This run uses the IHP SG13G2 PDK with a modified .lib file. The gates' delay, capacitance and power values were changed, so the results differ from those of the original IHP SG13G2. The other PDK files (.lef, .gds, wire RC) are unchanged.

--- config.mk ---
export PLATFORM = ihp-sg13g2
export DESIGN_NAME = instr_encoder
export DESIGN_NICKNAME = d
export VERILOG_FILES = /design/src/rtl/instr_encoder.sv
export SDC_FILE = /design/constraint.sdc
export NUM_CORES = 1
export LEC_CHECK = 0
export BUFFER_PORTS_ARGS = -buffer_cell sg13g2_buf_2
export CORE_MARGIN = 18
export CORE_UTILIZATION = 38
export DETAILED_ROUTE_END_ITERATION = 10
export LIB_FILES = /design/modified/sg13g2_stdcell_typ_1p20V_25C.lib
export PLACE_DENSITY = 0.52
export SETUP_SLACK_MARGIN = 0.5
export SYNTH_ARGS = -nofsm -noshare
export SYNTH_HDL_FRONTEND = slang
export SYNTH_SLANG_ARGS = --single-unit
--- constraint.sdc ---
create_clock -name clk -period 1 [get_ports clk]
set_input_delay 0.1 -clock clk [delete_from_list [all_inputs] [get_ports clk]]
set_output_delay 0.1 -clock clk [all_outputs]
set_load 0.02 [all_outputs]
--- src/rtl/instr_encoder.sv ---
// Packs micro-op requests into 32-bit instruction words, queues them in a small FIFO and writes them to
// instruction memory over a req/ack port. Define ENC_FLUSH_EN to add the synchronous `flush` input.
module instr_encoder #(
    parameter int DATA_WIDTH = 31,
    parameter int DEPTH      = 4,
    parameter int ADDR_WIDTH = 8
) (
    input  logic                  clk,
    input  logic                  rst,
    input  logic                  req_valid,
    output logic                  req_ready,
    input  logic [2:0]            req_opc,
    input  logic [4:0]            req_rs,
    input  logic [4:0]            req_rt,
    input  logic [4:0]            req_rd,
    input  logic [15:0]           req_offset,
    input  logic                  load_start,
    input  logic [ADDR_WIDTH-1:0] start_addr,
`ifdef ENC_FLUSH_EN
    input  logic                  flush,
`endif
    output logic                  imem_wr,
    output logic [ADDR_WIDTH-1:0] imem_addr,
    output logic [DATA_WIDTH:0]   imem_data,
    input  logic                  imem_ack,
    output logic                  busy,
    output logic                  err_illegal,
    output logic                  wrapped
);

    localparam int DW    = DATA_WIDTH + 1;
    localparam int PTR_W = (DEPTH > 1) ? $clog2(DEPTH) : 1;
    localparam int CNT_W = PTR_W + 1;

    localparam logic [0:0] S_IDLE  = 1'b0;
    localparam logic [0:0] S_WRITE = 1'b1;

`ifndef ENC_FLUSH_EN
    logic flush;
    assign flush = 1'b0;
`endif

    logic [DW-1:0]         mem_q [DEPTH];
    logic [PTR_W-1:0]      wr_ptr_q, wr_ptr_d, rd_ptr_q, rd_ptr_d, rd_nxt;
    logic [CNT_W-1:0]      count_q, count_d;
    logic [0:0]            state_q, state_d;
    logic                  wr_q, wr_d;
    logic [ADDR_WIDTH-1:0] addr_q, addr_d;
    logic [DW-1:0]         data_q, data_d;
    logic                  err_q, err_d, wrap_q, wrap_d;
    logic                  accept, push, pop;
    logic [5:0]            funct;
    logic [DW-1:0]         enc_word;

    assign req_ready   = (count_q != CNT_W'(DEPTH));
    assign busy        = (count_q != '0) || (state_q == S_WRITE);
    assign imem_wr     = wr_q;
    assign imem_addr   = addr_q;
    assign imem_data   = data_q;
    assign err_illegal = err_q;
    assign wrapped     = wrap_q;
    assign rd_nxt      = rd_ptr_q + PTR_W'(1);

    always_comb begin
        funct = 6'd0;
        case (req_opc)
            3'd0:    funct = 6'd32;
            3'd1:    funct = 6'd34;
            3'd2:    funct = 6'd36;
            3'd3:    funct = 6'd37;
            3'd4:    funct = 6'd50;
            default: funct = 6'd0;
        endcase
        case (req_opc)
            3'd5:    enc_word = DW'({6'b000011, req_rs, req_rt, req_offset});
            3'd6:    enc_word = DW'({6'b000100, req_rs, req_rt, req_offset});
            default: enc_word = DW'({6'b000010, req_rs, req_rt, req_rd, 5'b01010, funct});
        endcase
    end

    always_comb begin
        state_d  = state_q;
        wr_d     = wr_q;
        addr_d   = addr_q;
        data_d   = data_q;
        err_d    = err_q;
        wrap_d   = wrap_q;
        wr_ptr_d = wr_ptr_q;
        rd_ptr_d = rd_ptr_q;
        count_d  = count_q;
        pop      = 1'b0;
        accept   = req_valid && req_ready && !flush;
        push     = accept && (req_opc != 3'd7);

        if (accept && (req_opc == 3'd7))
            err_d = 1'b1;

        if (flush) begin
            state_d  = S_IDLE;
            wr_d     = 1'b0;
            addr_d   = start_addr;
            wr_ptr_d = '0;
            rd_ptr_d = '0;
            count_d  = '0;
        end else begin
            case (state_q)
                S_IDLE: begin
                    if (count_q != '0) begin
                        data_d  = mem_q[rd_ptr_q];
                        wr_d    = 1'b1;
                        state_d = S_WRITE;
                    end
                end
                default: begin
                    if (imem_ack) begin
                        pop    = 1'b1;
                        addr_d = addr_q + ADDR_WIDTH'(1);
                        if (&addr_q)
                            wrap_d = 1'b1;
                        // Head stays queued until acked, so the follower sits one slot behind it.
                        if (count_q > CNT_W'(1)) begin
                            data_d = mem_q[rd_nxt];
                        end else if (push) begin
                            data_d = enc_word;
                        end else begin
                            wr_d    = 1'b0;
                            state_d = S_IDLE;
                        end
                    end
                end
            endcase

            if (load_start && !busy)
                addr_d = start_addr;

            if (push)
                wr_ptr_d = wr_ptr_q + PTR_W'(1);
            if (pop)
                rd_ptr_d = rd_nxt;
            case ({push, pop})
                2'b10:   count_d = count_q + CNT_W'(1);
                2'b01:   count_d = count_q - CNT_W'(1);
                default: count_d = count_q;
            endcase
        end
    end

    always_ff @(posedge clk) begin
        if (push)
            mem_q[wr_ptr_q] <= enc_word;
    end

    always_ff @(posedge clk or posedge rst) begin
        if (rst) begin
            state_q  <= S_IDLE;
            wr_q     <= 1'b0;
            addr_q   <= '0;
            data_q   <= '0;
            err_q    <= 1'b0;
            wrap_q   <= 1'b0;
            wr_ptr_q <= '0;
            rd_ptr_q <= '0;
            count_q  <= '0;
        end else begin
            state_q  <= state_d;
            wr_q     <= wr_d;
            addr_q   <= addr_d;
            data_q   <= data_d;
            err_q    <= err_d;
            wrap_q   <= wrap_d;
            wr_ptr_q <= wr_ptr_d;
            rd_ptr_q <= rd_ptr_d;
            count_q  <= count_d;
        end
    end

endmodule

--- ihp-sg13g2_excerpts/config.mk ---
# Some lines of ihp-sg13g2/config.mk
# A value set with ?= is a default, which the design's own settings replace.
export DONT_USE_CELLS += \
sg13g2_lgcp_1 \
sg13g2_sighold \
sg13g2_slgcp_1 \
sg13g2_dfrbp_2
export IO_PLACER_V ?= Metal2
export IO_PLACER_H ?= Metal3
export CORE_MARGIN ?= 17.5
export PLACE_DENSITY ?= 0.65
export MIN_ROUTING_LAYER    ?= Metal2
export MAX_ROUTING_LAYER    ?= Metal5
--- ihp-sg13g2_excerpts/tech.lef ---
# Some lines of ihp-sg13g2/lef/sg13g2_tech.lef
LAYER Metal2
  TYPE ROUTING ;
  DIRECTION VERTICAL ;
  PITCH 0.48 ;
  WIDTH 0.20 ;
END Metal2
LAYER Metal3
  TYPE ROUTING ;
  DIRECTION HORIZONTAL ;
  PITCH 0.42 ;
  WIDTH 0.20 ;
END Metal3
LAYER Metal4
  TYPE ROUTING ;
  DIRECTION VERTICAL ;
  PITCH 0.48 ;
  WIDTH 0.20 ;
END Metal4
LAYER Metal5
  TYPE ROUTING ;
  DIRECTION HORIZONTAL ;
  PITCH 0.42 ;
  WIDTH 0.20 ;
END Metal5
# Some lines of ihp-sg13g2/lef/sg13g2_stdcell.lef
SITE CoreSite
  CLASS CORE ;
  SIZE 0.48 BY 3.78 ;
END CoreSite
--- ihp-sg13g2_excerpts/setRC.tcl ---
# Some lines of ihp-sg13g2/setRC.tcl
# kohm/um and pF/um, for estimates until the routed wires are extracted.
set_layer_rc -layer Metal2 -resistance 2.53519E-03 -capacitance 1.69121E-04
set_layer_rc -layer Metal3 -resistance 1.54329E-03 -capacitance 1.82832E-04
set_layer_rc -layer Metal4 -resistance 6.31424E-04 -capacitance 1.66454E-04
set_layer_rc -layer Metal5 -resistance 6.84051E-04 -capacitance 8.57431E-05
set_wire_rc -signal -resistance 2.07259E-03 -capacitance 1.73072E-04
set_wire_rc -clock -resistance 2.48603E-03 -capacitance 1.44812E-04
--- ihp-sg13g2_excerpts/modified/cells.lib ---
/* modified .lib: these are not the original PDK's values */
/* An excerpt, not the whole library; the values are the modified ones that the flow read. Cells:
   for some kinds of gate, the type with the most instances after synthesis (run 1). It also covers
   part of the worst setup path after synthesis (run 1). Some of that path's arcs have their delay
   table, with only the index points near the path's slews and loads. Where several tables fit an
   arc's edges, the slowest sets its delay; tables that set no delay on this path are left out.
   Further tables are examples, with their first few index points only. Other cells, attributes and
   tables are omitted. */
/* /design/modified/sg13g2_stdcell_typ_1p20V_25C.lib (modified) */
library (sg13g2_stdcell_typ_1p20V_25C) {
  delay_model : table_lookup;
  capacitive_load_unit (1,pf);
  leakage_power_unit : "1pW";
  time_unit : "1ns";
  voltage_unit : "1V";
  nom_voltage : 1.2;
  power_lut_template (POWER_7x7ds1) {
    variable_1 : input_transition_time;
    variable_2 : total_output_net_capacitance;
  }
  lu_table_template (TIMING_DELAY_7x7ds1) {
    variable_1 : input_net_transition;
    variable_2 : total_output_net_capacitance;
  }
  power_lut_template (passive_POWER_7x1ds1) {
    variable_1 : input_transition_time;
  }
  cell (sg13g2_a21oi_1) {
    area : 9.072;
    cell_leakage_power : 269.021;
    pin (Y) {
      direction : "output";
      function : "!((A1*A2)+B1)";
    }
    pin (A1) {
      direction : "input";
      capacitance : 0.00319476;
    }
    pin (A2) {
      direction : "input";
      capacitance : 0.00323246;
    }
    pin (B1) {
      direction : "input";
      capacitance : 0.00305099;
    }
  }
  cell (sg13g2_a221oi_1) {
    area : 14.5152;
    pin (Y) {
      direction : "output";
      function : "!((A1*A2)+(B1*B2)+C1)";
      timing () {
        related_pin : "A2";
        timing_sense : negative_unate;
        timing_type : combinational;
        when : "(A1 * B1 * !B2 * !C1)";
        cell_rise (TIMING_DELAY_7x7ds1) {
          index_1 ("0.0186, 0.0966");
          index_2 ("0.001, 0.0234");
          values ( \
            "0.0711726, 0.190967", \
            "0.0893328, 0.209882" \
          );
        }
      }
    }
    pin (A1) {
      direction : "input";
      capacitance : 0.00314454;
    }
    pin (A2) {
      direction : "input";
      capacitance : 0.00318262;
    }
    pin (B1) {
      direction : "input";
      capacitance : 0.0031;
    }
    pin (B2) {
      direction : "input";
      capacitance : 0.00320183;
    }
    pin (C1) {
      direction : "input";
      capacitance : 0.00302725;
    }
  }
  cell (sg13g2_and2_1) {
    area : 9.072;
    cell_leakage_power : 345.401;
    pin (X) {
      direction : "output";
      function : "(A*B)";
      timing () {
        related_pin : "A";
        timing_sense : positive_unate;
        timing_type : combinational;
        cell_rise (TIMING_DELAY_7x7ds1) {
          index_1 ("0.0186, 0.0966");
          index_2 ("0.001, 0.0234");
          values ( \
            "0.0377896, 0.0769967", \
            "0.0561377, 0.0958996" \
          );
        }
      }
    }
    pin (A) {
      direction : "input";
      capacitance : 0.00282224;
    }
    pin (B) {
      direction : "input";
      capacitance : 0.00281509;
    }
  }
  cell (sg13g2_buf_1) {
    area : 7.2576;
    cell_leakage_power : 225.047;
    pin (X) {
      direction : "output";
      function : "A";
    }
    pin (A) {
      direction : "input";
      capacitance : 0.00226339;
    }
  }
  cell (sg13g2_buf_4) {
    area : 14.5152;
    pin (X) {
      direction : "output";
      function : "A";
      timing () {
        related_pin : "A";
        timing_sense : positive_unate;
        timing_type : combinational;
        cell_fall (TIMING_DELAY_7x7ds1) {
          index_1 ("0.0186, 0.0966");
          index_2 ("0.001, 0.0936");
          values ( \
            "0.0549512, 0.111448", \
            "0.0878637, 0.145248" \
          );
        }
      }
    }
    pin (A) {
      direction : "input";
      capacitance : 0.00370215;
    }
  }
  cell (sg13g2_buf_8) {
    area : 23.5872;
    pin (X) {
      direction : "output";
      function : "A";
      timing () {
        related_pin : "A";
        timing_sense : positive_unate;
        timing_type : combinational;
        cell_rise (TIMING_DELAY_7x7ds1) {
          index_1 ("0.0966, 0.174, 0.3294");
          index_2 ("0.001, 0.1872, 0.312");
          values ( \
            "0.0824371, 0.147572, 0.186043", \
            "0.104083, 0.170945, 0.209334", \
            "0.135383, 0.206173, 0.244251" \
          );
        }
      }
    }
    pin (A) {
      direction : "input";
      capacitance : 0.00856578;
    }
  }
  cell (sg13g2_dfrbpq_1) {
    area : 48.9888;
    cell_leakage_power : 673.881;
    pin (Q) {
      direction : "output";
      function : "IQ";
      timing () {
        related_pin : "CLK";
        timing_sense : non_unate;
        timing_type : rising_edge;
        cell_rise (TIMING_DELAY_7x7ds1) {
          index_1 ("0.0186, 0.0966");
          index_2 ("0.001, 0.0234, 0.039");
          values ( \
            "0.10004, 0.141796, 0.169518", \
            "0.124085, 0.166209, 0.194006" \
          );
        }
      }
    }
    pin (CLK) {
      direction : "input";
      capacitance : 0.00271429;
      internal_power () {
        rise_power (passive_POWER_7x1ds1) {
          index_1 ("0.0186, 0.0966, 0.174");
          values ( \
            "0.0135876, 0.0131124, 0.0131449" \
          );
        }
      }
    }
    pin (D) {
      direction : "input";
      capacitance : 0.00139123;
    }
    pin (RESET_B) {
      direction : "input";
      capacitance : 0.00498493;
    }
    ff (IQ,IQN) {
      clear : "RESET_B'";
      clocked_on : "CLK";
      next_state : "D";
    }
  }
  cell (sg13g2_inv_1) {
    area : 5.4432;
    cell_leakage_power : 89.4645;
    pin (Y) {
      direction : "output";
      function : "!(A)";
      timing () {
        related_pin : "A";
        timing_sense : negative_unate;
        timing_type : combinational;
        cell_rise (TIMING_DELAY_7x7ds1) {
          index_1 ("0.0186, 0.0966");
          index_2 ("0.001, 0.0234, 0.039");
          values ( \
            "0.0113106, 0.0466933, 0.0704754", \
            "0.0219084, 0.0700585, 0.0947881" \
          );
        }
      }
    }
    pin (A) {
      direction : "input";
      capacitance : 0.00387106;
    }
  }
  cell (sg13g2_mux2_1) {
    area : 18.144;
    cell_leakage_power : 581.36;
    pin (X) {
      direction : "output";
      function : "(!S*A0)+(S*A1)";
      timing () {
        related_pin : "S";
        timing_sense : negative_unate;
        timing_type : combinational;
        when : "(A0 * !A1)";
        cell_rise (TIMING_DELAY_7x7ds1) {
          index_1 ("0.0186, 0.0966");
          index_2 ("0.001, 0.0234");
          values ( \
            "0.0716484, 0.114578", \
            "0.0922951, 0.13529" \
          );
        }
      }
      internal_power () {
        related_pin : "S";
        rise_power (POWER_7x7ds1) {
          index_1 ("0.0186, 0.0966, 0.174");
          index_2 ("0.001, 0.0234, 0.039");
          values ( \
            "0.0139782, 0.0145643, 0.0146067", \
            "0.0138376, 0.014394, 0.0144839", \
            "0.0137895, 0.0142369, 0.0143317" \
          );
        }
      }
    }
    pin (A0) {
      direction : "input";
      capacitance : 0.00369813;
    }
    pin (A1) {
      direction : "input";
      capacitance : 0.00383653;
    }
    pin (S) {
      direction : "input";
      capacitance : 0.00671691;
    }
  }
  cell (sg13g2_nand2_1) {
    area : 7.2576;
    cell_leakage_power : 115.369;
    pin (Y) {
      direction : "output";
      function : "!(A*B)";
    }
    pin (A) {
      direction : "input";
      capacitance : 0.00369399;
    }
    pin (B) {
      direction : "input";
      capacitance : 0.00381199;
    }
  }
  cell (sg13g2_nand3b_1) {
    area : 12.7008;
    pin (Y) {
      direction : "output";
      function : "!(!A_N*B*C)";
      timing () {
        related_pin : "C";
        timing_sense : negative_unate;
        timing_type : combinational;
        cell_fall (TIMING_DELAY_7x7ds1) {
          index_1 ("0.0186, 0.0966");
          index_2 ("0.001, 0.0234, 0.039");
          values ( \
            "0.0463807, 0.151159, 0.222935", \
            "0.0656207, 0.174752, 0.246913" \
          );
        }
      }
    }
    pin (A_N) {
      direction : "input";
      capacitance : 0.00284488;
    }
    pin (B) {
      direction : "input";
      capacitance : 0.00380556;
    }
    pin (C) {
      direction : "input";
      capacitance : 0.003827;
    }
  }
  cell (sg13g2_nor2_1) {
    area : 7.2576;
    cell_leakage_power : 203.163;
    pin (Y) {
      direction : "output";
      function : "!(A+B)";
    }
    pin (A) {
      direction : "input";
      capacitance : 0.00410492;
    }
    pin (B) {
      direction : "input";
      capacitance : 0.00394073;
    }
  }
  cell (sg13g2_nor2_2) {
    area : 10.8864;
    pin (Y) {
      direction : "output";
      function : "!(A+B)";
      timing () {
        related_pin : "B";
        timing_sense : negative_unate;
        timing_type : combinational;
        cell_fall (TIMING_DELAY_7x7ds1) {
          index_1 ("0.0186, 0.0966, 0.174");
          index_2 ("0.001, 0.0234");
          values ( \
            "0.0205474, 0.0495148", \
            "0.0401786, 0.0905318", \
            "0.0505251, 0.117379" \
          );
        }
      }
    }
    pin (A) {
      direction : "input";
      capacitance : 0.00783448;
    }
    pin (B) {
      direction : "input";
      capacitance : 0.00756583;
    }
  }
  cell (sg13g2_o21ai_1) {
    area : 9.072;
    cell_leakage_power : 331.797;
    pin (Y) {
      direction : "output";
      function : "!((A1+A2)*B1)";
      timing () {
        related_pin : "A1";
        timing_sense : negative_unate;
        timing_type : combinational;
        cell_rise (TIMING_DELAY_7x7ds1) {
          index_1 ("0.0186, 0.0966, 0.174");
          index_2 ("0.001, 0.0234, 0.039");
          values ( \
            "0.046789, 0.156539, 0.231689", \
            "0.0667438, 0.179222, 0.25457", \
            "0.0797188, 0.198635, 0.274259" \
          );
        }
      }
      internal_power () {
        related_pin : "B1";
        rise_power (POWER_7x7ds1) {
          index_1 ("0.0186, 0.0966, 0.174");
          index_2 ("0.001, 0.0234");
          values ( \
            "0.00198506, 0.00258703", \
            "0.00180529, 0.00231037", \
            "0.00197909, 0.00214082" \
          );
        }
      }
    }
    pin (A1) {
      direction : "input";
      capacitance : 0.00448416;
    }
    pin (A2) {
      direction : "input";
      capacitance : 0.004443;
    }
    pin (B1) {
      direction : "input";
      capacitance : 0.00426881;
    }
  }
  cell (sg13g2_or2_1) {
    area : 9.072;
    cell_leakage_power : 266.556;
    pin (X) {
      direction : "output";
      function : "(A+B)";
      timing () {
        related_pin : "A";
        timing_sense : positive_unate;
        timing_type : combinational;
        cell_rise (TIMING_DELAY_7x7ds1) {
          index_1 ("0.0186, 0.0966, 0.174");
          index_2 ("0.001, 0.0234, 0.039");
          values ( \
            "0.0552394, 0.119894, 0.162459", \
            "0.0916598, 0.156827, 0.199444", \
            "0.115147, 0.181167, 0.223743" \
          );
        }
      }
    }
    pin (A) {
      direction : "input";
      capacitance : 0.00330813;
    }
    pin (B) {
      direction : "input";
      capacitance : 0.00307814;
    }
  }
  cell (sg13g2_tiehi) {
    area : 7.2576;
    cell_leakage_power : 92.3251;
    pin (L_HI) {
      direction : "output";
      function : "1";
    }
  }
  cell (sg13g2_xnor2_1) {
    area : 14.5152;
    cell_leakage_power : 490.813;
    pin (Y) {
      direction : "output";
      function : "!(A^B)";
      timing () {
        related_pin : "A";
        timing_sense : non_unate;
        timing_type : combinational;
        cell_rise (TIMING_DELAY_7x7ds1) {
          index_1 ("0.0186, 0.0966, 0.174");
          index_2 ("0.001, 0.0234, 0.039");
          values ( \
            "0.0320937, 0.109985, 0.163045", \
            "0.0483433, 0.128964, 0.182239", \
            "0.0584378, 0.145357, 0.199091" \
          );
        }
      }
    }
    pin (A) {
      direction : "input";
      capacitance : 0.00573423;
    }
    pin (B) {
      direction : "input";
      capacitance : 0.00519008;
    }
  }
}
Results with the modified .lib:
== Use of the excerpt's cells after synthesis (run 1) ==
Instances and area
  dfrbpq_1: number 164, total area 8034.2 um2
  nand2_1: number 133, total area 965.3 um2
  o21ai_1: number 117, total area 1061.4 um2
  mux2_1: number 61, total area 1106.8 um2
  a21oi_1: number 47, total area 426.4 um2
  inv_1: number 30, total area 163.3 um2
  buf_1: number 24, total area 174.2 um2
  buf_8: number 19, total area 448.2 um2
  and2_1: number 11, total area 99.8 um2
  nor2_1: number 11, total area 79.8 um2
  a221oi_1: number 10, total area 145.2 um2
  buf_4: number 10, total area 145.2 um2
  xnor2_1: number 8, total area 116.1 um2
  or2_1: number 4, total area 36.3 um2
  nand3b_1: number 3, total area 38.1 um2
  nor2_2: number 3, total area 32.7 um2
  tiehi: number 1, total area 7.3 um2
  types not in the excerpt (17): number 139, total area 3156.5 um2
  all cells: number 795, total area 16236.5 um2

== Cell delays on the worst setup path before layout (run 1) ==
Ideal clock, no wire load.
Launch
  kind: register to register
  clock arrival at the launching flip-flop: 0.0000 ns
Arc by arc
  dfrbpq_1: pins CLK -> Q, edge in and out rise -> rise, input transition 0.0000 ns, fanout 1, output load 0.0173 pF, arc delay 0.1247 ns, arrival at the output 0.1247 ns
  buf_16: pins A -> X, edge in and out rise -> rise, input transition 0.0511 ns, fanout 9, output load 0.0516 pF, arc delay 0.0719 ns, arrival at the output 0.1966 ns
  nor2_2: pins B -> Y, edge in and out rise -> fall, input transition 0.0248 ns, fanout 4, output load 0.0138 pF, arc delay 0.0396 ns, arrival at the output 0.2362 ns
  a221oi_1: pins A2 -> Y, edge in and out fall -> rise, input transition 0.0347 ns, fanout 1, output load 0.0087 pF, arc delay 0.1162 ns, arrival at the output 0.3524 ns
  buf_8: pins A -> X, edge in and out rise -> rise, input transition 0.1067 ns, fanout 8, output load 0.0349 pF, arc delay 0.0972 ns, arrival at the output 0.4496 ns
  nand3b_1: pins C -> Y, edge in and out rise -> fall, input transition 0.0304 ns, fanout 2, output load 0.0061 pF, arc delay 0.0734 ns, arrival at the output 0.5229 ns
  buf_4: pins A -> X, edge in and out fall -> fall, input transition 0.0615 ns, fanout 10, output load 0.0592 pF, arc delay 0.1089 ns, arrival at the output 0.6318 ns
  buf_8: pins A -> X, edge in and out fall -> fall, input transition 0.0524 ns, fanout 10, output load 0.0482 pF, arc delay 0.0844 ns, arrival at the output 0.7162 ns
  mux2_1: pins S -> X, edge in and out fall -> rise, input transition 0.0303 ns, fanout 1, output load 0.0014 pF, arc delay 0.0755 ns, arrival at the output 0.7916 ns
At the end point
  data arrival time: 0.7916 ns
  required time: 0.9267 ns
  setup slack: 0.1351 ns

Results with the modified .lib:
==> impl_metrics.env, run 1 <==
export IMPL_crit_top_cell="buf_16"
export IMPL_r2r_start="count_q[2]$_DFFE_PP0P_"
export IMPL_grt_pass1_vias=7516
export IMPL_syn_to_final_growth_pct=49.9
export IMPL_clock_power_share_pct=21.1
export IMPL_finalNetCount=1297
export IMPL_min_from="imem_ack"
export IMPL_fp_dieW_um=243
export IMPL_status="complete, but fails checks"
export IMPL_initial_core_util_pct=38.5
export IMPL_synth_comb_area_leader="multiplexers"
export IMPL_cts_sinks=164
export IMPL_gp_congestion=0.471
export IMPL_clk_pin_slew_worst_paths_ps=20
export IMPL_synthTopCellsByArea="dfrbpq_1 49%, mux4_1 13%, mux2_1 6.8%, o21ai_1 6.5%, nand2_1 5.9%"
export IMPL_synth_simple_area_share_pct=10.0
export IMPL_holdBufCountCts=33
export IMPL_yosysWarnings=1
export IMPL_relSlewSlack_pct=88.7
export IMPL_drv_fanout=1
export IMPL_diodes=0
export IMPL_clock_path_buffers=3
export IMPL_ys_ff_latch=164
export IMPL_ys_flop_type="dfrbpq_1"
export IMPL_clk_latency_ps=330
export IMPL_post_place_ws_ps=48.4
export IMPL_cts_buffers=49
export IMPL_num_vias=7092
export IMPL_cts_tree="done"
export IMPL_timing_fmax_mhz=1060
export IMPL_slew_violations=0
export IMPL_worst_slew_pin_transition_ps=283
export IMPL_dr_pass1_iters=4
export IMPL_synth_compound_gate_area_share_pct=11.7
export IMPL_total_leakage_power_nw=2310
export IMPL_die_area_sq_mm=0.0589
export IMPL_min_period_ps=944
export IMPL_p_int_mw=42.8
export IMPL_netlist_instances=795
export IMPL_p_seq_share_pct=34.4
export IMPL_layout_setup_ws_ps=56.4
export IMPL_grt_start_max_net_pins=17
export IMPL_cp_max_fo=6
export IMPL_power_density_mw_per_mm2=2200
export IMPL_cp_startpoint="count_q[2]$_DFFE_PP0P_"
export IMPL_hpwlAfterDp_um=24300
export IMPL_endpoint_kind="flop"
export IMPL_ioPinCount=92
export IMPL_slowest_delay_ps=120
export IMPL_worst_path_buf_inv=6
export IMPL_finalHoldViolCount=1
export IMPL_drt_iter0_drc=343
export IMPL_drive_above_1_share_pct=34.5
export IMPL_stdcell_count=1254
export IMPL_finalCritPeriodShare_pct=94.4
export IMPL_synth_area_leader_cell="dfrbpq_1"
export IMPL_path_cells="buf_8 > a221oi_1 > buf_2 > nand3_1 > buf_2 > buf_16 > buf_16 > buf_16 > nand2_2 > o21ai_1"
export IMPL_drc=0
export IMPL_numPortBuffers=88
export IMPL_max_cap_viol_count=0
export IMPL_track_usage_pct=7.68
export IMPL_vdd_drop_max_mv=61.1
export IMPL_drt_vias_per_instance=5.66
export IMPL_rsz0062_at_grt="yes"
export IMPL_synth_xor_area_share_pct=0.805
export IMPL_wl_um=34700
export IMPL_p_switching_mw=10.7
export IMPL_htree_levels=5
export IMPL_crit_family="buffers and inverters"
export IMPL_start_kind="flop"
export IMPL_muxShareOfSynthArea_pct=20.0
export IMPL_syn_area_sq_mm=0.0162
export IMPL_tapCellCount=0
export IMPL_fp_dieH_um=243
export IMPL_crit_arrival_ps=1200
export IMPL_synth_commonest_cells="164 x dfrbpq_1, 133 x nand2_1, 117 x o21ai_1"
export IMPL_pwr_share_comb_pct=44.5
export IMPL_setup_viol=0
export IMPL_rows=54
export IMPL_worstPathRequired_ps=1250
export IMPL_yosysMostFrequentCell="dfrbpq_1"
export IMPL_avgSynthCellArea_sq_um=20.4
export IMPL_synth_distinct_cells=34
export IMPL_antenna_found_initial=0
export IMPL_hold_path_class="in -> reg"
export IMPL_root_buffer="buf_8"
export IMPL_yosysSeqAreaShare_pct=49.5
export IMPL_wl_per_cell_um=27.7
export IMPL_p_sw_share_pct=20.1
export IMPL_dpl_cell_count=1055
export IMPL_worst_setup_path_type="reg -> reg"
export IMPL_violations="negative hold slack, max-fanout violations"
export IMPL_antenna_left=0
export IMPL_coreArea_sq_mm=0.0421
export IMPL_hold_slack_ps=-41.4
export IMPL_finalClockSkew_ps=14.2
export IMPL_overflow=0
export IMPL_cp_slowest_cell="dfrbpq_2"
export IMPL_grt_pass1_wl_um=52000
export IMPL_synth_top_area_share_pct=49.5
power by group through the flow:
stage	sequential (mW)	combinational, mW	clock, mW
floorplan	17.9	13.1	0
global placement	18.2	15.0	0
detailed placement	18.2	15.1	0
CTS	18.4	21.6	11.4
global route	18.7	24.9	11.7
finish	18.4	23.8	11.3
final cells by class:
type | instances | area, sq um
repair buffers | 364 | 6370
fillers | 2101 | 17800
tie cells | 119 | 864
multi-input cells | 522 | 7260
flip-flops and latches | 164 | 8120
clock buffers | 55 | 1550
inverters | 30 | 169
sequential cells by signal (all words and copies together) (netlist names), 2 cells and up:
| name | flops |
|---|---|
| mem_q | 116 |
| imem_data | 29 |
| imem_addr | 8 |
| count_q | 3 |
| rd_ptr_q | 2 |
| wr_ptr_q | 2 |
per-stage QoR:
step           cell area [sq um]  hold WS (ps)  TNS (ps)  power, mW  util, %
2_1_floorplan              17600           174         0       31.1        -
3_3_place_gp               18200           170         0       33.2     43.3
3_5_place_dp               18200           173         0       33.3     43.3
4_1_cts                    23400         -76.6         0       51.4     55.5
5_1_grt                    24300         -61.6     -10.2       55.3     57.8
6_report                   24300         -41.4         0       53.5     57.8
routing by layer:
layer	global-route usage [%]	routed length, um
Metal4	0	438
Metal5	0	13
Metal2	18.2	18600
Metal3	13.0	15700
layout by cell type, fill, tap and decap left out, types with 56 or more instances in the layout:
cell type	synthesis	routed
mux2_1	61	61
buf_8	19	119
buf_2	20	86
buf_1	24	110
dfrbpq_1	164	119
nand2_2	0	81
o21ai_1	117	117
mux4_1	56	56
tiehi	1	116
buf_16	4	64
cell families (layout without fill, tap and decap cells):
| logic type | after synthesis | in the layout |
|---|---|---|
| AOI/OAI and AO/OA | 196 | 196 |
| xor gates and xnor gates | 9 | 9 |
| buffers and inverters | 107 | 449 |
| DFF | 164 | 164 |
| muxes | 117 | 117 |
| other | 2 | 119 |
| and+or+nand+nor | 200 | 200 |
worst reg2reg max path, stage delays in order, from the launching register on:
cell      delay [ps]
dfrbpq_2         120
buf_8             70
a221oi_1          90
buf_2            110
nand3_1          100
buf_2            110
buf_16            80
buf_16            70
buf_16            60
nand2_2           30
o21ai_1           30
path summary, 6_finish.rpt:
check,slack [ps],cells past startpoint,endpoint
worst max-delay path,60,10,mem_q[3][3]$_DFFE_PP_
worst min-delay path,-40,3,rd_ptr_q[0]$_DFFE_PP0P_
worst max register to register,60,10,mem_q[3][3]$_DFFE_PP_
worst min register to register,190,2,mem_q[3][28]$_DFFE_PP_
max in group asynchronous,670,3,wr_ptr_q[0]$_DFFE_PP0P_
min in group asynchronous,50,3,imem_data[15]$_DFFE_PP0P_
what timing repair did:
item                                   in CTS  in global routing
endpoints found under the hold margin      70                  3
resized for setup                         293                 75
pin swaps                                  25                 24
setup endpoints to repair                 206                206
setup buffers                              82                 29
(Power assumes the default switching activity.)
==> inputs of run 2 (changes only) <==
GPL_TIMING_DRIVEN = 0   (was unset)
Results with the modified .lib:
==> impl_metrics.env, run 2 (same netlist as run 1, synthesis figures left out) <==
export IMPL_path_cells="buf_16 > buf_16 > nor2_2 > a221oi_1 > buf_8 > nand3_1 > buf_8 > buf_16 > buf_16 > buf_8 > buf_16 > o21ai_1"
export IMPL_hold_path_class="in -> reg"
export IMPL_clk_latency_ps=330
export IMPL_slew_violations=0
export IMPL_relSlewSlack_pct=88.3
export IMPL_whs_endpoint="mem_q[2][9]$_DFFE_PP_"
export IMPL_most_common_layout_cells="133 x buf_8, 123 x dfrbpq_1, 117 x o21ai_1, 116 x tiehi, 111 x nand2_1"
export IMPL_post_place_ws_ps=-776
export IMPL_fp_dieH_um=243
export IMPL_hold_depth=3
export IMPL_track_usage_pct=9.99
export IMPL_status="complete, but fails checks"
export IMPL_hpwlAfterDp_um=32000
export IMPL_layout_setup_ws_ps=-68.6
export IMPL_finalHoldViolCount=0
export IMPL_clock_path_buffers=3
export IMPL_tapCellCount=0
export IMPL_coreArea_sq_mm=0.0421
export IMPL_total_power_mw=56.7
export IMPL_min_from="req_offset[9]"
export IMPL_cp_max_fo=6
export IMPL_ioPinCount=92
export IMPL_antenna_left=0
export IMPL_reg2reg_to="mem_q[3][9]$_DFFE_PP_"
export IMPL_rsz0062_at_grt="yes"
export IMPL_top_register="mem_q"
export IMPL_crit_top_cell="buf_16"
export IMPL_fp_dieW_um=243
export IMPL_crit_arrival_ps=1300
export IMPL_rows=54
export IMPL_die_area_sq_mm=0.0589
export IMPL_fill_cells=2063
export IMPL_drc=0
export IMPL_total_leakage_power_nw=2270
export IMPL_finalSetupTns_ps=-2390
export IMPL_htree_levels=5
export IMPL_drive_above_1_share_pct=31.3
export IMPL_holdBufCountCts=31
export IMPL_finalClockSkew_ps=16.2
export IMPL_clk_pin_slew_worst_paths_ps=20
export IMPL_grt_pass1_wl_um=63900
export IMPL_overflow=0
export IMPL_drt_vias_per_instance=6.08
export IMPL_num_vias=7712
export IMPL_cts_tree="done"
export IMPL_drv_fanout=1
export IMPL_wl_um=44700
export IMPL_wl_per_cell_um=35.2
export IMPL_power_density_mw_per_mm2=2260
export IMPL_grt_start_max_net_pins=17
export IMPL_violations="max-fanout violations, negative setup slack"
export IMPL_place_area_sq_mm=0.0189
export IMPL_diodes=0
export IMPL_finalCritPeriodShare_pct=107
export IMPL_numPortBuffers=87
export IMPL_layout_commonest_cell="buf_8"
export IMPL_slowest_delay_ps=130
export IMPL_worstPathRequired_ps=1240
export IMPL_start_kind="flop"
export IMPL_largest_reg_flops=116
export IMPL_setup_viol=123
export IMPL_reg2reg_depth=12
export IMPL_antenna_found_initial=0
export IMPL_r2r_start="count_q[1]$_DFFE_PP0P_"
export IMPL_drt_iter0_drc=457
export IMPL_gp_congestion=0.467
export IMPL_cts_buffers=49
export IMPL_endpoint_kind="flop"
export IMPL_r2r_slack_ps=-70
export IMPL_max_cap_viol_count=0
export IMPL_initial_core_util_pct=38.5
export IMPL_hold_slack_ps=4.29
export IMPL_vdd_drop_max_mv=51.5
export IMPL_worst_setup_path_type="reg -> reg"
export IMPL_min_period_ps=1070
export IMPL_finalNetCount=1313
export IMPL_timing_fmax_mhz=936
export IMPL_grt_pass1_vias=7904
export IMPL_cp_slowest_cell="dfrbpq_2"
export IMPL_cts_sinks=164
export IMPL_worst_slew_pin_transition_ps=293
export IMPL_syn_to_final_growth_pct=54.9
export IMPL_dr_pass1_iters=5
export IMPL_fin_area_sq_mm=0.0251
export IMPL_root_buffer="buf_8"
## run 2: changes by cell type in the layout (fill, tap and decap cells not counted), sizes merged
cell         change
buf             +17
dlygate4sd3      -2
## run 2: how the worst max path moves through the flow
| stage | slack (ps) | end | startpoint | cells past startpoint |
|---|---|---|---|---|
| floorplan | 150 | mem_q[1][16]$_DFFE_PP_ | count_q[1]$_DFFE_PP0P_ | 8 |
| global placement | -100 | mem_q[0][15]$_DFFE_PP_ | req_opc[0] | 7 |
| detailed placement | -780 | imem_data[7]$_DFFE_PP0P_ | rd_ptr_q[1]$_DFFE_PP0P_ | 8 |
| global route | -120 | mem_q[3][9]$_DFFE_PP_ | count_q[1]$_DFFE_PP0P_ | 12 |
| CTS | -70 | mem_q[0][27]$_DFFE_PP_ | count_q[1]$_DFFE_PP0P_ | 11 |
| finish | -70 | mem_q[3][9]$_DFFE_PP_ | count_q[1]$_DFFE_PP0P_ | 12 |
## run 2: cell type report
| type | instances | area, sq um | area share [%] |
|---|---|---|---|
| Timing Repair Buffer | 303 | 5600 | 22.3 |
| Clock buffer | 54 | 1550 | 6.15 |
| Tie cell | 119 | 864 | 3.43 |
| Multi-Input combinational cell | 522 | 7050 | 28.0 |
| Inverter | 30 | 165 | 0.657 |
| Sequential cell | 164 | 8110 | 32.2 |
| Buffer | 77 | 1820 | 7.24 |
## run 2: metrics by stage
stage               std cells  utilization, %
floorplan                 912               -
global placement          999            43.6
detailed placement       1064            44.8
CTS                      1240            58.1
global route             1269            59.7
finish                   1269            59.7
## run 2: repair_timing
item / CTS / global route
setup buffers: 91 / 29
setup endpoints to repair: 230 / 206
pin swaps: 16 / 18
resized for setup: 328 / 44
endpoints found under the hold margin: 69 / 3
## run 2: metal layers
metal / vias to the layer above / routed length (um) / GRT usage, %
Metal5: - / 37 / 0
Metal4: 4 / 1130 / 0.163
Metal3: 165 / 20400 / 16.7
Metal2: 3678 / 23100 / 23.8
Metal1: 3865 / - / -
## run 2: where the power goes
| group | switching [mW] | internal [mW] | total (mW) |
|---|---|---|---|
| clock network | 2.27 | 9.02 | 11.3 |
| logic | 7.73 | 19.6 | 27.3 |
| registers | 1.71 | 16.4 | 18.1 |
| total | 11.7 | 45.0 | 56.7 |
## run 2: worst max-delay path: cells and delay by family (launching register included)
| family | cells | cell delay [ps] |
|---|---|---|
| AOI/OAI and AO/OA | 2 | 170 |
| buffers and inverters | 8 | 560 |
| and+or+nand+nor | 2 | 120 |
| DFF | 1 | 130 |
==> inputs of run 3 (changes only) <==
CELL_PAD_IN_SITES_DETAIL_PLACEMENT = 0   (was unset)
CELL_PAD_IN_SITES_GLOBAL_PLACEMENT = 1   (was unset)
CORE_MARGIN = 20   (was 18)
PLACE_DENSITY = 0.61   (was 0.52)
Results with the modified .lib:
==> impl_metrics.env, run 3 (same netlist as run 1, synthesis figures left out) <==
export IMPL_status="complete, but fails checks"
export IMPL_violations="negative hold slack, max-fanout violations, negative setup slack"
export IMPL_p_int_mw=44.9
export IMPL_holdBufCountCts=30
export IMPL_die_area_sq_mm=0.0609
export IMPL_cts_sinks=164
export IMPL_overflow=0
export IMPL_power_density_mw_per_mm2=2270
export IMPL_final_seq_area_sq_mm=0.00811
export IMPL_rsz0062_at_grt="yes"
export IMPL_relSlewSlack_pct=88.3
export IMPL_track_usage_pct=9.98
export IMPL_slowest_delay_ps=120
export IMPL_hold_slack_ps=-18.3
export IMPL_cts_buffers=49
export IMPL_p_switching_mw=11.8
export IMPL_worstPathRequired_ps=1250
export IMPL_ioPinCount=92
export IMPL_drv_fanout=1
export IMPL_endpoint_kind="flop"
export IMPL_slew_violations=0
export IMPL_setup_viol=126
export IMPL_crit_top_cell="buf_16"
export IMPL_wl_per_cell_um=36.7
export IMPL_most_common_layout_cells="121 x buf_8, 121 x dfrbpq_1, 117 x o21ai_1, 116 x tiehi, 107 x nand2_1"
export IMPL_pwr_share_comb_pct=48.0
export IMPL_p_sw_share_pct=20.8
export IMPL_coreArea_sq_mm=0.0414
export IMPL_largest_reg_flops=116
export IMPL_antenna_found_initial=0
export IMPL_path_cells="buf_16 > buf_16 > buf_1 > nor3_2 > buf_2 > nor2_2 > a21oi_2 > buf_8 > buf_8 > buf_16 > buf_16 > buf_16 > mux2_1"
export IMPL_timing_fmax_mhz=911
export IMPL_initial_core_util_pct=39.3
export IMPL_start_kind="flop"
export IMPL_numPortBuffers=87
export IMPL_grt_pass1_vias=7825
export IMPL_max_cap_viol_count=0
export IMPL_cts_tree="done"
export IMPL_dr_pass1_iters=4
export IMPL_finalHoldViolCount=1
export IMPL_drt_vias_per_instance=6.00
export IMPL_clk_pin_slew_worst_paths_ps=30
export IMPL_top_register="mem_q"
export IMPL_drive_above_1_share_pct=30.8
export IMPL_htree_levels=5
export IMPL_total_leakage_power_nw=2180
export IMPL_multi_input_area_sq_mm=0.00703
export IMPL_crit_arrival_ps=1350
export IMPL_clock_power_share_pct=20.0
export IMPL_vdd_drop_max_mv=31.3
export IMPL_hpwlAfterDp_um=33300
export IMPL_post_place_ws_ps=-788
export IMPL_cp_slowest_cell="dfrbpq_2"
export IMPL_syn_to_final_growth_pct=53.8
export IMPL_tapCellCount=0
export IMPL_gp_congestion=0.502
export IMPL_drc=0
export IMPL_cp_max_fo=8
export IMPL_min_period_ps=1100
export IMPL_fp_dieH_um=247
export IMPL_hold_path_class="in -> reg"
export IMPL_finalCritPeriodShare_pct=110
export IMPL_grt_start_max_net_pins=17
export IMPL_p_seq_share_pct=32.0
export IMPL_diodes=0
export IMPL_clock_path_buffers=3
export IMPL_worst_slew_pin_transition_ps=294
export IMPL_finalNetCount=1311
export IMPL_drt_iter0_drc=411
export IMPL_clk_latency_ps=320
export IMPL_finalClockSkew_ps=3.88
export IMPL_wl_um=46500
export IMPL_layout_setup_ws_ps=-97.1
export IMPL_worst_path_buf_inv=9
export IMPL_grt_pass1_wl_um=65700
export IMPL_worst_setup_path_type="reg -> reg"
export IMPL_root_buffer="buf_8"
export IMPL_fill_cells=2069
export IMPL_num_vias=7602
export IMPL_crit_family="buffers and inverters"
export IMPL_fp_dieW_um=247
export IMPL_antenna_left=0
export IMPL_rows=53
==> run 3: cell count changes in the layout (fill, tap and decap cells not counted), sizes merged <==
cell | before | now
dlygate4sd3 | 31 | 30
==> run 3: area by class of cell <==
type	count	area share, %
buffer	77	7.49
clock buffer	55	6.23
multi-input combinational	522	28.1
sequential	164	32.5
inverter	30	0.661
timing repair buffer	301	21.5
tie	119	3.46
==> run 3: tightest hold or removal path, delay by kind of cell <==
| kind | cells | cell delay [ps] |
|---|---|---|
| simple gates | 1 | 80 |
| xor+xnor | 1 | 40 |
| buf+inv | 1 | 60 |
==> run 3: repair_timing <==
action | 4_1_cts | 5_1_grt
endpoints found under the hold margin | 70 | 2
setup buffers | 94 | 24
pin swaps | 20 | 16
setup endpoints to repair | 227 | 206
gates cloned | 0 | 0
resized for setup | 340 | 26
==> run 3: path summary, 6_finish.rpt <==
kind / from / end / slack (ps) / cells after the start
max: count_q[1]$_DFFE_PP0P_ / imem_data[4]$_DFFE_PP0P_ / -100 / 13
min: imem_ack / rd_ptr_q[0]$_DFFE_PP0P_ / -20 / 3
max reg2reg: count_q[1]$_DFFE_PP0P_ / imem_data[4]$_DFFE_PP0P_ / -100 / 13
min reg2reg: mem_q[3][2]$_DFFE_PP_ / mem_q[3][2]$_DFFE_PP_ / 200 / 2
max in group asynchronous: rst / count_q[1]$_DFFE_PP0P_ / 550 / 5
min in group asynchronous: rst / rd_ptr_q[1]$_DFFE_PP0P_ / 70 / 3
==> run 3: routing by layer <==
metal | global-route usage (%) | vias up | wire length [um]
Metal4 | 0.164 | 0 | 1340
Metal2 | 25.0 | 3562 | 24900
Metal1 | - | 3869 | -
Metal3 | 15.8 | 171 | 20200
Metal5 | 0 | - | 0
==> run 3: through the flow <==
stage / TNS, ps / instance area (sq um) / utilization (%) / power [mW] / cells
2_1_floorplan: 0 / 17600 / - / 31.1 / 912
3_5_place_dp: -89340 / 18900 / 45.6 / 35.8 / 1065
5_1_grt: -11970 / 25000 / 60.4 / 58.4 / 1268
6_report: -5260 / 25000 / 60.4 / 56.7 / 1268
4_1_cts: -4670 / 24600 / 59.5 / 56.0 / 1244
3_3_place_gp: -4130 / 18400 / 44.5 / 34.7 / 999
==> run 3: power groups by stage <==
stage	logic, mW	clock network, mW	registers (mW)
4_1_cts	26.5	11.4	18.1
2_1_floorplan	13.1	0	17.9
3_3_place_gp	16.7	0	18.0
5_1_grt	28.3	11.7	18.4
6_report	27.2	11.4	18.2
3_5_place_dp	17.8	0	18.0
